## src/rtl/dual_issue_hazard_ctrl.sv

```systemverilog
// -----------------------------------------------------------------------------
// dual_issue_hazard_ctrl
//
// Issue-stage hazard controller for the dual-issue pipeline. It sits at the
// ID_RF -> RF_EX boundary and resolves the hazards that forwarding cannot
// cover:
//   - load-use: an ID_RF source reads a load that is still in RF_EX
//     (one bubble, front end held);
//   - intra-pair RAW: slot 2 reads slot 1's destination
//     (the pair is split, slot 1 issues in cycle N and slot 2 in cycle N+1).
// A branch/jump flush from EX overrides every other decision.
//
// Optional feature macro: HAZARD_PERF_CNT_EN
//   defined   -> stall_cycles / split_count are saturating event counters
//   undefined -> no counter registers; both ports are tied to zero
//
// Ports
//   clk, rst_n                       clock, synchronous active-low reset
//   src{1,2}_{1,2}_ID_RF [3:0]       operand descriptors, [3]=used, [2:0]=reg
//   dest_{1,2}_ID_RF [2:0]           pair destination registers
//   wb_{1,2}_ID_RF                   pair slot writes a register
//   valid{1,2}_ID_RF                 pair slot holds a real instruction
//   dest_{1,2}_RF_EX [2:0]           destinations currently in RF_EX
//   load_{1,2}_RF_EX                 RF_EX slot is a load
//   valid{1,2}_RF_EX                 RF_EX slot valid
//   flush                            redirect from EX
//   hold_ID_RF                       freeze PC, IF_ID and ID_RF this cycle
//   issue_valid{1,2}                 valid bits written into RF_EX
//   split_active                     FSM is in SPLIT (state debug view)
//   stall_cycles [CNT_W-1:0]         load-use stall cycle count
//   split_count  [CNT_W-1:0]         split-issue event count
//
// All outputs are combinational from the state register and current inputs.
// -----------------------------------------------------------------------------
module dual_issue_hazard_ctrl #(
  parameter int CNT_W = 16
) (
  input  logic             clk,
  input  logic             rst_n,
  input  logic [3:0]       src1_1_ID_RF,
  input  logic [3:0]       src2_1_ID_RF,
  input  logic [3:0]       src1_2_ID_RF,
  input  logic [3:0]       src2_2_ID_RF,
  input  logic [2:0]       dest_1_ID_RF,
  input  logic [2:0]       dest_2_ID_RF,
  input  logic             wb_1_ID_RF,
  input  logic             wb_2_ID_RF,
  input  logic             valid1_ID_RF,
  input  logic             valid2_ID_RF,
  input  logic [2:0]       dest_1_RF_EX,
  input  logic [2:0]       dest_2_RF_EX,
  input  logic             load_1_RF_EX,
  input  logic             load_2_RF_EX,
  input  logic             valid1_RF_EX,
  input  logic             valid2_RF_EX,
  input  logic             flush,
  output logic             hold_ID_RF,
  output logic             issue_valid1,
  output logic             issue_valid2,
  output logic             split_active,
  output logic [CNT_W-1:0] stall_cycles,
  output logic [CNT_W-1:0] split_count
);

  typedef enum logic {
    ST_ISSUE = 1'b0,
    ST_SPLIT = 1'b1
  } state_t;

  state_t state_q, state_d;

  logic ld1_live, ld2_live;
  logic lu_slot1, lu_slot2;
  logic raw12;
  logic stall_inc, split_inc;

  function automatic logic src_hit(input logic [3:0] s, input logic [2:0] d);
    return s[3] && (s[2:0] == d);
  endfunction

  // Only loads still sitting in RF_EX matter; anything older is forwarded.
  assign ld1_live = load_1_RF_EX && valid1_RF_EX;
  assign ld2_live = load_2_RF_EX && valid2_RF_EX;

  function automatic logic lu_src(input logic [3:0] s,
                                  input logic [2:0] d1, input logic l1,
                                  input logic [2:0] d2, input logic l2);
    return (l1 && src_hit(s, d1)) || (l2 && src_hit(s, d2));
  endfunction

  assign lu_slot1 = valid1_ID_RF &&
                    (lu_src(src1_1_ID_RF, dest_1_RF_EX, ld1_live, dest_2_RF_EX, ld2_live) ||
                     lu_src(src2_1_ID_RF, dest_1_RF_EX, ld1_live, dest_2_RF_EX, ld2_live));
  assign lu_slot2 = valid2_ID_RF &&
                    (lu_src(src1_2_ID_RF, dest_1_RF_EX, ld1_live, dest_2_RF_EX, ld2_live) ||
                     lu_src(src2_2_ID_RF, dest_1_RF_EX, ld1_live, dest_2_RF_EX, ld2_live));

  // WAW between the slots is deliberately ignored: in-order write-back
  // already resolves it.
  assign raw12 = valid1_ID_RF && valid2_ID_RF && wb_1_ID_RF &&
                 (src_hit(src1_2_ID_RF, dest_1_ID_RF) ||
                  src_hit(src2_2_ID_RF, dest_1_ID_RF));

  // Next-state and outputs. Priority in every state: flush, LU, RAW12, normal.
  always_comb begin
    state_d      = state_q;
    hold_ID_RF   = 1'b0;
    issue_valid1 = 1'b0;
    issue_valid2 = 1'b0;
    split_active = 1'b0;
    stall_inc    = 1'b0;
    split_inc    = 1'b0;

    case (state_q)
      ST_ISSUE: begin
        if (flush) begin
          state_d = ST_ISSUE;
        end else if (lu_slot1 || lu_slot2) begin
          hold_ID_RF = 1'b1;
          stall_inc  = 1'b1;
        end else if (raw12) begin
          issue_valid1 = valid1_ID_RF;
          hold_ID_RF   = 1'b1;
          split_inc    = 1'b1;
          state_d      = ST_SPLIT;
        end else begin
          issue_valid1 = valid1_ID_RF;
          issue_valid2 = valid2_ID_RF;
        end
      end
      ST_SPLIT: begin
        // Slot 1 already left; only slot 2 sources can still stall.
        split_active = 1'b1;
        if (flush) begin
          state_d = ST_ISSUE;
        end else if (lu_slot2) begin
          hold_ID_RF = 1'b1;
          stall_inc  = 1'b1;
        end else begin
          issue_valid2 = valid2_ID_RF;
          state_d      = ST_ISSUE;
        end
      end
      default: begin
        state_d = ST_ISSUE;
      end
    endcase

    // Keep the pipeline quiet while reset is held.
    if (!rst_n) begin
      hold_ID_RF   = 1'b0;
      issue_valid1 = 1'b0;
      issue_valid2 = 1'b0;
      split_active = 1'b0;
      stall_inc    = 1'b0;
      split_inc    = 1'b0;
    end
  end

  always_ff @(posedge clk) begin
    if (!rst_n) begin
      state_q <= ST_ISSUE;
    end else begin
      state_q <= state_d;
    end
  end

`ifdef HAZARD_PERF_CNT_EN
  logic [CNT_W-1:0] stall_cnt_q, split_cnt_q;

  // Saturating counters: they stick at all-ones instead of wrapping.
  always_ff @(posedge clk) begin
    if (!rst_n) begin
      stall_cnt_q <= '0;
      split_cnt_q <= '0;
    end else begin
      if (stall_inc && (stall_cnt_q != {CNT_W{1'b1}})) begin
        stall_cnt_q <= stall_cnt_q + CNT_W'(1);
      end
      if (split_inc && (split_cnt_q != {CNT_W{1'b1}})) begin
        split_cnt_q <= split_cnt_q + CNT_W'(1);
      end
    end
  end

  assign stall_cycles = stall_cnt_q;
  assign split_count  = split_cnt_q;
`else
  logic unused_cnt_events;
  assign unused_cnt_events = stall_inc ^ split_inc;
  assign stall_cycles      = '0;
  assign split_count       = '0;
`endif

  // Slot 2 destination/write-back only matter to WAW, which needs no action.
  logic unused_slot2_dest;
  assign unused_slot2_dest = ^{dest_2_ID_RF, wb_2_ID_RF};

endmodule

```

## config.mk

```make
export PLATFORM = ihp-sg13g2
export DESIGN_NAME = dual_issue_hazard_ctrl
export DESIGN_NICKNAME = d
export VERILOG_FILES = /design/src/rtl/dual_issue_hazard_ctrl.sv
export SDC_FILE = /design/constraint.sdc
export NUM_CORES = 1
export LEC_CHECK = 0
export BUFFER_PORTS_ARGS = -buffer_cell sg13g2_buf_4
export CELL_PAD_IN_SITES_DETAIL_PLACEMENT = 0
export CELL_PAD_IN_SITES_GLOBAL_PLACEMENT = 1
export CORE_MARGIN = 20
export CORE_UTILIZATION = 27
export CTS_CLUSTER_DIAMETER = 120
export DETAILED_ROUTE_END_ITERATION = 10
export GPL_TIMING_DRIVEN = 0
export PLACE_DENSITY_LB_ADDON = 0.1
export SLEW_MARGIN = 20
export SYNTH_ARGS = -nofsm -noshare
export SYNTH_HDL_FRONTEND = slang
export SYNTH_SLANG_ARGS = --single-unit
```

## constraint.sdc

```tcl
create_clock -name clk -period 2.1 [get_ports clk]
set_input_delay 0.42 -clock clk [delete_from_list [all_inputs] [get_ports clk]]
set_output_delay 0.42 -clock clk [all_outputs]
set_load 0.05 [all_outputs]
```

==> impl_metrics.toml, run 1 <==
[timing]
maxSlewViolCount = 0
timing.fmax_mhz = 598.3
setup-violations-final = 0
grt_setup_unrepaired = "false"
fin_crit_sh_pct = 79.60
skew_ps = 0
hold_violations = 0
finalSetupTns_ps = 0
fanout_violations = 0
fin_crit_ps = 1672
hold_ws_ps = 434.7
tightestPinTransition_ps = 172.0
slew_headroom_pct = 93.14

[floorplan]
num_rows = 16
fp.dieW_um = 105.8
core_region_area_um2 = 3948
dieHeight_um = 105.8
dieArea_um2 = 11190
n_tap_cell = 0
start_util_pct = 29.60
io_pins = 75

[clock_network]
hold_buffers = 0
cts_setup_buffers = 0
cts_resized = 0
cts.clk_slew.worst_paths_ps = 0
clock_latency_ps = 0

[worst_setup_path]
arrival_ps = 1250
end_kind = "output pin"
r2r_cells = 4
cp-start-kind = "input port"
crit_type = "in2out"
r2r-end = "state_q"
worstPathMaxFanout = 3
worstReg2RegStart = "state_q"
worst-r2r-setup-slack_ps = 1510
worstPathRequired_ps = 1680

[final_layout]
reg.largest.list = "state_q (1)"
nNetsFinal = 219
stdcell_count = 178
largest_reg_flops = 1
area_growth_pct = 66.46
top_register = "state_q"
drive_above_1_share_pct = 24.16
diodes = 0

[synthesis]
synthCells = 109
synth_comb_area_leader = "XOR/XNOR gates"
synth_xor_area_share_pct = 37.27
syn_area_um2 = 1168
ys.warnings.count = 1
avgSynthCellArea_um2 = 10.72
synthSimpleGateAreaFrac_pct = 25.47
synth_seq_area_share_pct = 4.193
synth.area.mux_share_pct = 0
synth_compound_area_share_pct = 10.56
ys_ff_latch = 1
synth.distinct_cells = 22

[global_route]
track_usage_pct = 4.641
grt_max_degree = 5
antenna_found_initial = 0
grt_pass1_wl_um = 5731
grt_pass1_vias = 849
grt_overflow = 0

[detailed_routing]
wl_um = 3731
wl_metal2_um = 1945
ant_nets = 0
vias = 738
drc_errors = 0
wl_per_cell_um = 20.96
route.metal3.wl_um = 1765
dr_wl_metal4_um = 20
first_iter_violations = 36
viasPerCell = 4.146
drtPass1Iterations = 4

[worst_hold_path]
min_to = "state_q"
hp-class = "reg2reg"
worstHoldStart = "state_q"
min_delay_path_depth = 3

[flow_run]
drv_cap = 0

[pwr]
p_per_area_nw_per_um2 = 98.93
pg_seq_uw = 26.2
comb_power_uw = 166
combPwrFrac_pct = 86.3
p_sw_uw = 100.6
switching_share_pct = 52.28
vdd.ir_drop.worst_v = 0.001138
power_uw = 192.4
top_power_group = "combinational logic"
power.leakage_nw = 136.3
p_int_uw = 91.69
power_frac_seq_pct = 13.6

[placement]
dp_hpwl_um = 3560
gp_congestion = 0.5904
io_buffers = 38
placedCellCount = 178

[run_status]
status = "finished clean"
[final cells by class]
type                       instances  area, um2
timing repair buffer              38      551.6
inverter                           3      16.33
sequential                         1      48.99
multi-input combinational         71      856.4
tie                               33      239.5
fill                             251       2003
buffer                            32      232.2
[metal layers]
layer | global-route usage [%] | up-vias | part of all wire (%)
Metal1 | - | 441 | -
Metal2 | 11.31 | 293 | 52
Metal3 | 7.702 | 4 | 47
Metal4 | 0 | 0 | 0.54
Metal5 | 0 | - | 0
[cells in the final DEF, fill, tap and decap left out, types with 2 or more instances in the layout]
cell type / n
a21oi_1: 4
a21oi_2: 3
and2_1: 2
buf_1: 32
buf_4: 38
inv_1: 3
nand2_1: 7
nand3_1: 2
nand4_1: 10
nor2_1: 3
o21ai_1: 2
tielo: 32
xnor2_1: 30
[cell usage after synthesis]
library cell / instances / area share [%]
a21oi_1: 4 / 3.1
a21oi_2: 3 / 3.7
a221oi_1: 1 / 1.2
a22oi_1: 1 / 0.93
and2_1: 2 / 1.6
and2_2: 1 / 0.93
and4_1: 1 / 1.2
buf_1: 32 / 20
dfrbpq_1: 1 / 4.2
inv_1: 3 / 1.4
nand2_1: 7 / 4.3
nand2b_1: 1 / 0.78
nand3_1: 2 / 1.6
nand4_1: 10 / 9.3
nor2_1: 3 / 1.9
nor2b_1: 1 / 0.78
nor4_2: 1 / 1.9
o21ai_1: 2 / 1.6
or4_1: 1 / 1.2
tiehi: 1 / 0.62
tielo: 1 / 0.62
xnor2_1: 30 / 37
[stage by stage]
| stage | utilization [%] | area [um2] | worst slack (ps) |
|---|---|---|---|
| 2_1_floorplan | - | 1393 | 465.4 |
| 3_3_place_gp | 49.26 | 1945 | 415.9 |
| 3_5_place_dp | 49.26 | 1945 | 420.9 |
| 4_1_cts | 49.26 | 1945 | 417.7 |
| 5_1_grt | 49.26 | 1945 | 345.2 |
| 6_report | 49.26 | 1945 | 428.5 |
[worst max-delay path, cell delays in order]
cell	delay [ps]
buf_4	70
xnor2_1	100
nand4_1	70
a21oi_2	70
a221oi_1	200
and4_1	190
buf_4	130
[kinds of logic (layout without fill, tap and decap cells)]
logic type,after synthesis,count (layout)
simple gates,30,30
xor+xnor,30,30
compound gates,11,11
buf+inv,35,73
other cells,2,33
flops,1,1
[worst max-delay path by stage]
stage                     from      endpoint  slack (ps)  depth (start not counted)
2_1_floorplan  dest_2_RF_EX[2]  issue_valid1         470                          5
3_3_place_gp   src1_2_ID_RF[0]  issue_valid2         420                          7
3_5_place_dp   src2_2_ID_RF[2]  issue_valid2         420                          7
4_1_cts        src2_2_ID_RF[2]  issue_valid2         420                          7
5_1_grt        dest_2_RF_EX[0]    hold_ID_RF         350                          7
6_report       src2_2_ID_RF[2]  issue_valid2         430                          7
[power groups by stage]
stage	Sequential, mW	Combinational (mW)	Clock (mW)
2_1_floorplan	0.0262	0.108	0
3_3_place_gp	0.0262	0.161	0
3_5_place_dp	0.0262	0.162	0
4_1_cts	0.0262	0.163	0
5_1_grt	0.0262	0.179	0
(Power assumes the default switching activity.)
==> run 2: changes to the inputs <==
--- a/config.mk
+++ b/config.mk
@@ -8,8 +8,9 @@
 export BUFFER_PORTS_ARGS = -buffer_cell sg13g2_buf_4
 export CELL_PAD_IN_SITES_DETAIL_PLACEMENT = 0
 export CELL_PAD_IN_SITES_GLOBAL_PLACEMENT = 1
+export CORE_ASPECT_RATIO = 1.2
 export CORE_MARGIN = 20
-export CORE_UTILIZATION = 27
+export CORE_UTILIZATION = 22
 export CTS_CLUSTER_DIAMETER = 120
 export DETAILED_ROUTE_END_ITERATION = 10
 export GPL_TIMING_DRIVEN = 0
==> constraint.sdc (replaced) <==
create_clock -name clk -period 1.5 [get_ports clk]
set_input_delay 0.3 -clock clk [delete_from_list [all_inputs] [get_ports clk]]
set_output_delay 0.3 -clock clk [all_outputs]
set_load 0.05 [all_outputs]
==> run 2 against run 1 <==
  * First-iteration DRC count is 19% lower
  * Worst hold slack improved by 7.2 ps
  * Sequential power increased by 40%
  * Largest power group unchanged
  * Global-route usage down 0.61 points
  * Die area rose by 14%
  * Final cell count grew 0.56%
  * Sequential cell count unchanged
==> impl_metrics.toml, run 2 (same netlist as run 1, synthesis figures left out) <==
[run_status]
status = "finished clean"

[worst_setup_path]
worstPathMaxFanout = 4
crit_type = "in2out"
path_common_cell = "buf_4"
worst-r2r-setup-slack_ps = 900
arrival_ps = 1110
end_kind = "output pin"
cp-start-kind = "input port"
crit_slowest_cell = "or4_1"
worstPathRequired_ps = 1200
path_cells = "buf_4 -> xnor2_1 -> nand4_1 -> a21oi_1 -> or4_1 -> nor4_2 -> buf_4"
cp_slowest_stage_delay_ps = 240

[timing]
fin_crit_ps = 1414
fin_crit_sh_pct = 94.26
grt_setup_unrepaired = "false"
skew_ps = 0
fanout_violations = 0
tightestPinTransition_ps = 186.6
finalSetupTns_ps = 0
maxSlewViolCount = 0
hold_violations = 0
timing.fmax_mhz = 707.3
setup-violations-final = 0
slew_headroom_pct = 92.56

[clock_network]
clock_latency_ps = 0
cts.clk_slew.worst_paths_ps = 0
hold_buffers = 0

[detailed_routing]
wl_metal2_um = 2243
dr_wl_metal4_um = 10
ant_nets = 0
drtPass1Iterations = 4
wl_per_cell_um = 21.33
wl_um = 3818
viasPerCell = 4.056
vias = 726
drc_errors = 0
first_iter_violations = 29
route.metal3.wl_um = 1565

[final_layout]
area_growth_pct = 68.63
nNetsFinal = 220
largest_reg_flops = 1
drive_above_1_share_pct = 24.02
fin_util_pct = 39.35
diodes = 0
top_register = "state_q"
mostFrequentLayoutCells = "buf_4 (36), buf_1 (33), tielo (32)"
reg.largest.list = "state_q (1)"
final_common_cell = "buf_4"

[pwr]
pg_seq_uw = 36.7
switching_share_pct = 51.96
power_frac_seq_pct = 13.5
power.leakage_nw = 200.1
comb_power_uw = 236
top_power_group = "combinational logic"
vdd.ir_drop.worst_v = 0.001021
p_per_area_nw_per_um2 = 138.4
p_int_uw = 130.8
combPwrFrac_pct = 86.5
p_sw_uw = 141.7

[global_route]
grt_max_degree = 5
antenna_found_initial = 0
grt_pass1_vias = 848
grt_pass1_wl_um = 5587
track_usage_pct = 4.028
grt_overflow = 0

[floorplan]
core_region_area_um2 = 5008
start_util_pct = 23.33
num_rows = 20
fp.dieW_um = 106.5
dieArea_um2 = 12770
dieHeight_um = 119.8
io_pins = 75
n_tap_cell = 0

[worst_hold_path]
hp-class = "reg2reg"

[placement]
io_buffers = 38
gp_congestion = 0.5759
dp_hpwl_um = 3652

[flow_run]
drv_cap = 0
==> run 2: final timing paths <==
kind              startpoint      endpoint  cells past startpoint
max          dest_2_RF_EX[0]  issue_valid1                      7
min                  state_q       state_q                      3
max reg2reg          state_q       state_q                      4
min reg2reg          state_q       state_q                      3
==> run 2: area by class of cell <==
type | instances | area [um2]
buffer | 32 | 232.2
timing repair buffer | 39 | 577.0
multi-input combinational | 71 | 856.4
tie | 33 | 239.5
inverter | 3 | 16.33
fill | 339 | 3037
sequential | 1 | 48.99
==> run 2: per-layer routing <==
metal,up-vias,GRT usage [%],part of all wire [%]
Metal4,0,0,0.26
Metal3,5,6.412,41
Metal2,280,10.14,59
Metal1,441,-,-
Metal5,-,0,0
==> run 2: what timing repair did <==
action / 4_1_cts / 5_1_grt
resized for setup: 0 / 2
setup buffers: 0 / 1
setup endpoints to repair: 0 / 1
==> run 2: metrics by stage <==
step / power (mW) / hold slack, ps / setup WS, ps / instance area, um2 / std cells
2_1_floorplan: 0.1875 / 378.8 / 105.4 / 1393 / 140
6_report: 0.2726 / 441.9 / 86.13 / 1970 / 179
5_1_grt: 0.2890 / 503.7 / 4.942 / 1970 / 179
3_5_place_dp: 0.2651 / 447.3 / 18.77 / 1945 / 178
3_3_place_gp: 0.2621 / 443.2 / 24.60 / 1945 / 178
4_1_cts: 0.2654 / 451.3 / 16.44 / 1945 / 178
==> run 2: critical path: cells and delay by family <==
kind	cells	cell delay (ps)
simple gates	3	410
buf+inv	2	230
xor+xnor	1	100
compound gates	1	70
==> run 2: power by group through the flow <==
stage | logic [mW] | registers (mW) | clock network, mW
after floorplan | 0.151 | 0.0367 | 0
after global placement | 0.225 | 0.0367 | 0
after detailed placement | 0.228 | 0.0367 | 0
after CTS | 0.229 | 0.0367 | 0
after global routing | 0.252 | 0.0367 | 0
==> run 3: changes to the inputs <==
--- a/config.mk
+++ b/config.mk
@@ -5,17 +5,17 @@
 export SDC_FILE = /design/constraint.sdc
 export NUM_CORES = 1
 export LEC_CHECK = 0
+export ABC_AREA = 1
 export BUFFER_PORTS_ARGS = -buffer_cell sg13g2_buf_4
 export CELL_PAD_IN_SITES_DETAIL_PLACEMENT = 0
 export CELL_PAD_IN_SITES_GLOBAL_PLACEMENT = 1
 export CORE_ASPECT_RATIO = 1.2
 export CORE_MARGIN = 20
-export CORE_UTILIZATION = 22
+export CORE_UTILIZATION = 23
 export CTS_CLUSTER_DIAMETER = 120
 export DETAILED_ROUTE_END_ITERATION = 10
 export GPL_TIMING_DRIVEN = 0
 export PLACE_DENSITY_LB_ADDON = 0.1
-export SLEW_MARGIN = 20
 export SYNTH_ARGS = -nofsm -noshare
 export SYNTH_HDL_FRONTEND = slang
 export SYNTH_SLANG_ARGS = --single-unit
==> run 3 against run 2 <==
  * Sequential cell count unchanged
  * Maximum frequency shrank 3.3%
  * Global-route usage about the same
  * Area after synthesis increased by 6.7%
  * Clock skew stayed put
  * Utilization grew 4.6 points
  * Final cell count grew 12%
  * Die area grew 1.3%
  * Register-to-register slack got worse by 100 ps
  * First-iteration DRC count grew 24%
  * Worst hold slack lost 14 ps
  * Sequential power is essentially flat
  * Critical endpoint is now hold_ID_RF
  * Highest routed layer unchanged
==> impl_metrics.toml, run 3 <==
[final_layout]
top_register = "state_q"
drive_above_1_share_pct = 30.50
reg.largest.list = "state_q (1)"
design_area_um2 = 2217
nNetsFinal = 241
final_common_cell = "buf_1"
largest_reg_flops = 1
fillCellCount = 344
diodes = 0
mostFrequentLayoutCells = "buf_1 (34), tielo (32), xor2_1 (29), buf_4 (29), nand2_2 (16)"
area_growth_pct = 77.88
stdcell_count = 200

[global_route]
grt_max_degree = 5
grt_pass1_wl_um = 5551
grt_pass1_vias = 830
grt_overflow = 0
track_usage_pct = 4.009
antenna_found_initial = 0

[worst_setup_path]
r2r_cells = 4
worst-r2r-setup-slack_ps = 800
worstReg2RegStart = "state_q"
arrival_ps = 1160
end_kind = "output pin"
crit_type = "in2out"
worstPathMaxFanout = 4
startpoint = "dest_1_RF_EX[1]"
r2r-end = "state_q"
worstPathRequired_ps = 1200
cp-start-kind = "input port"

[detailed_routing]
wl_per_cell_um = 19.99
wl_um = 3997
ant_nets = 0
dr_wl_metal4_um = 53
vias = 763
viasPerCell = 3.815
drtPass1Iterations = 4
drc_errors = 0
first_iter_violations = 36
wl_metal2_um = 2409
route.metal3.wl_um = 1534

[pwr]
switching_share_pct = 50.43
top_power_group = "combinational logic"
p_per_area_nw_per_um2 = 135.6
p_int_uw = 148.8
comb_power_uw = 264
power_frac_seq_pct = 12.2
vdd.ir_drop.worst_v = 0.001783
combPwrFrac_pct = 87.8
pg_seq_uw = 36.6
p_sw_uw = 151.6
power.leakage_nw = 189.9

[clock_network]
hold_buffers = 0
clock_latency_ps = 0
cts.clk_slew.worst_paths_ps = 0

[timing]
fin_crit_sh_pct = 97.51
tightestPinTransition_ps = 149.3
grt_setup_unrepaired = "true"
setup-violations-final = 0
maxSlewViolCount = 0
timing.fmax_mhz = 683.7
slew_headroom_pct = 94.05
fanout_violations = 0
skew_ps = 0
fin_crit_ps = 1463
finalSetupTns_ps = 0
hold_violations = 0

[placement]
gp_congestion = 0.5542
place_area_um2 = 2023
placedCellCount = 198
dp_hpwl_um = 3673
io_buffers = 38

[floorplan]
start_util_pct = 24.71
n_tap_cell = 0
num_rows = 20
io_pins = 75
fp.dieW_um = 107.2
dieHeight_um = 120.6
core_region_area_um2 = 5044
dieArea_um2 = 12930

[synthesis]
synth.distinct_cells = 19
syn_area_um2 = 1246
synth_top_area_cell = "xor2_1"
ys_ff_latch = 1
synth_commonest_cells = "buf_1 (32), xor2_1 (29), nand2_1 (20)"
synthTopCellsByArea = "xor2_1 (34%), buf_1 (19%), nand2_1 (12%)"
ys.flop_type = "dfrbpq_1"
yosysTopAreaCellShare_pct = 33.77
yosysMostFrequentCell = "buf_1"
synth_seq_area_share_pct = 3.930
synthCells = 129
ys.warnings.count = 1
avgSynthCellArea_um2 = 9.663

[worst_hold_path]
min_to = "state_q"
worstHoldStart = "state_q"
min_delay_path_depth = 4
hp-class = "reg2reg"

[run_status]
status = "finished clean"

[flow_run]
drv_cap = 0
## run 3: cell count changes after synthesis, sizes merged, moves of 2 or more
cell   before  now
xor2        0   29
nand4      10    0
inv         3    5
and2        3    0
a21oi       7    3
nor2        3   19
nand3       2    4
nand2       7   27
xnor2      30    1
## run 3: worst max-delay path by stage
stage,end,slack (ps),cells after the start
final,hold_ID_RF,40,12
after floorplan,hold_ID_RF,60,10
after detailed placement,hold_ID_RF,5,12
after global routing,hold_ID_RF,-30,12
after global placement,hold_ID_RF,10,12
after CTS,hold_ID_RF,0.3,12
## run 3: power by group through the flow
| stage | logic, mW | clock network, mW | registers (mW) |
|---|---|---|---|
| 2_1_floorplan | 0.157 | 0 | 0.0366 |
| 3_3_place_gp | 0.234 | 0 | 0.0366 |
| 3_5_place_dp | 0.237 | 0 | 0.0366 |
| 4_1_cts | 0.237 | 0 | 0.0366 |
| 5_1_grt | 0.282 | 0 | 0.0366 |
## run 3: what timing repair did
item,CTS,global route
setup buffers,0,2
gates resized for setup,0,25
endpoints found under the setup margin,0,2
## run 3: cell type report
| cell class | instances | area [um2] | share of cell area (%) |
|---|---|---|---|
| Sequential cell | 1 | 48.99 | 2.209 |
| Timing Repair Buffer | 40 | 691.3 | 31.18 |
| Tie cell | 33 | 239.5 | 10.80 |
| Buffer | 32 | 232.2 | 10.47 |
| Multi-Input combinational cell | 89 | 978.0 | 44.11 |
| Inverter | 5 | 27.22 | 1.227 |
## run 3: layer usage
metal,vias to the layer above,part of all wire (%),GRT usage (%)
Metal5,-,0,0
Metal4,0,1.3,0
Metal3,11,38,5.930
Metal2,282,60,10.67
Metal1,470,-,-
## run 3: cell families after synthesis
group | after synthesis | share of synthesized area [%]
DFF | 1 | 3.930
AOI/OAI and AO/OA | 4 | 2.911
xor gates and xnor gates | 30 | 34.93
and+or+nand+nor | 55 | 36.24
buffers and inverters | 37 | 20.82
other | 2 | 1.164
## run 3: worst max-delay path, cell delays in order
cell and delay [ps]:
buf_16 60, xor2_1 110, nor2_1 80, nand2_1 80, nand2_2 40, nand2_2 40
nand2_2 40, nand2_2 70, nand3_1 80, nand2_1 70, a21oi_2 90, buf_8 100
## run 3: stage by stage
stage	hold slack, ps	utilization, %	power [mW]	setup WS (ps)
4_1_cts	415.4	40.11	0.2736	0.2561
2_1_floorplan	369.3	-	0.1931	60.46
6_report	428.2	43.96	0.3006	37.37
5_1_grt	474.7	43.96	0.3187	-34.69
3_3_place_gp	406.2	40.11	0.2704	12.38
3_5_place_dp	415.6	40.11	0.2733	4.769
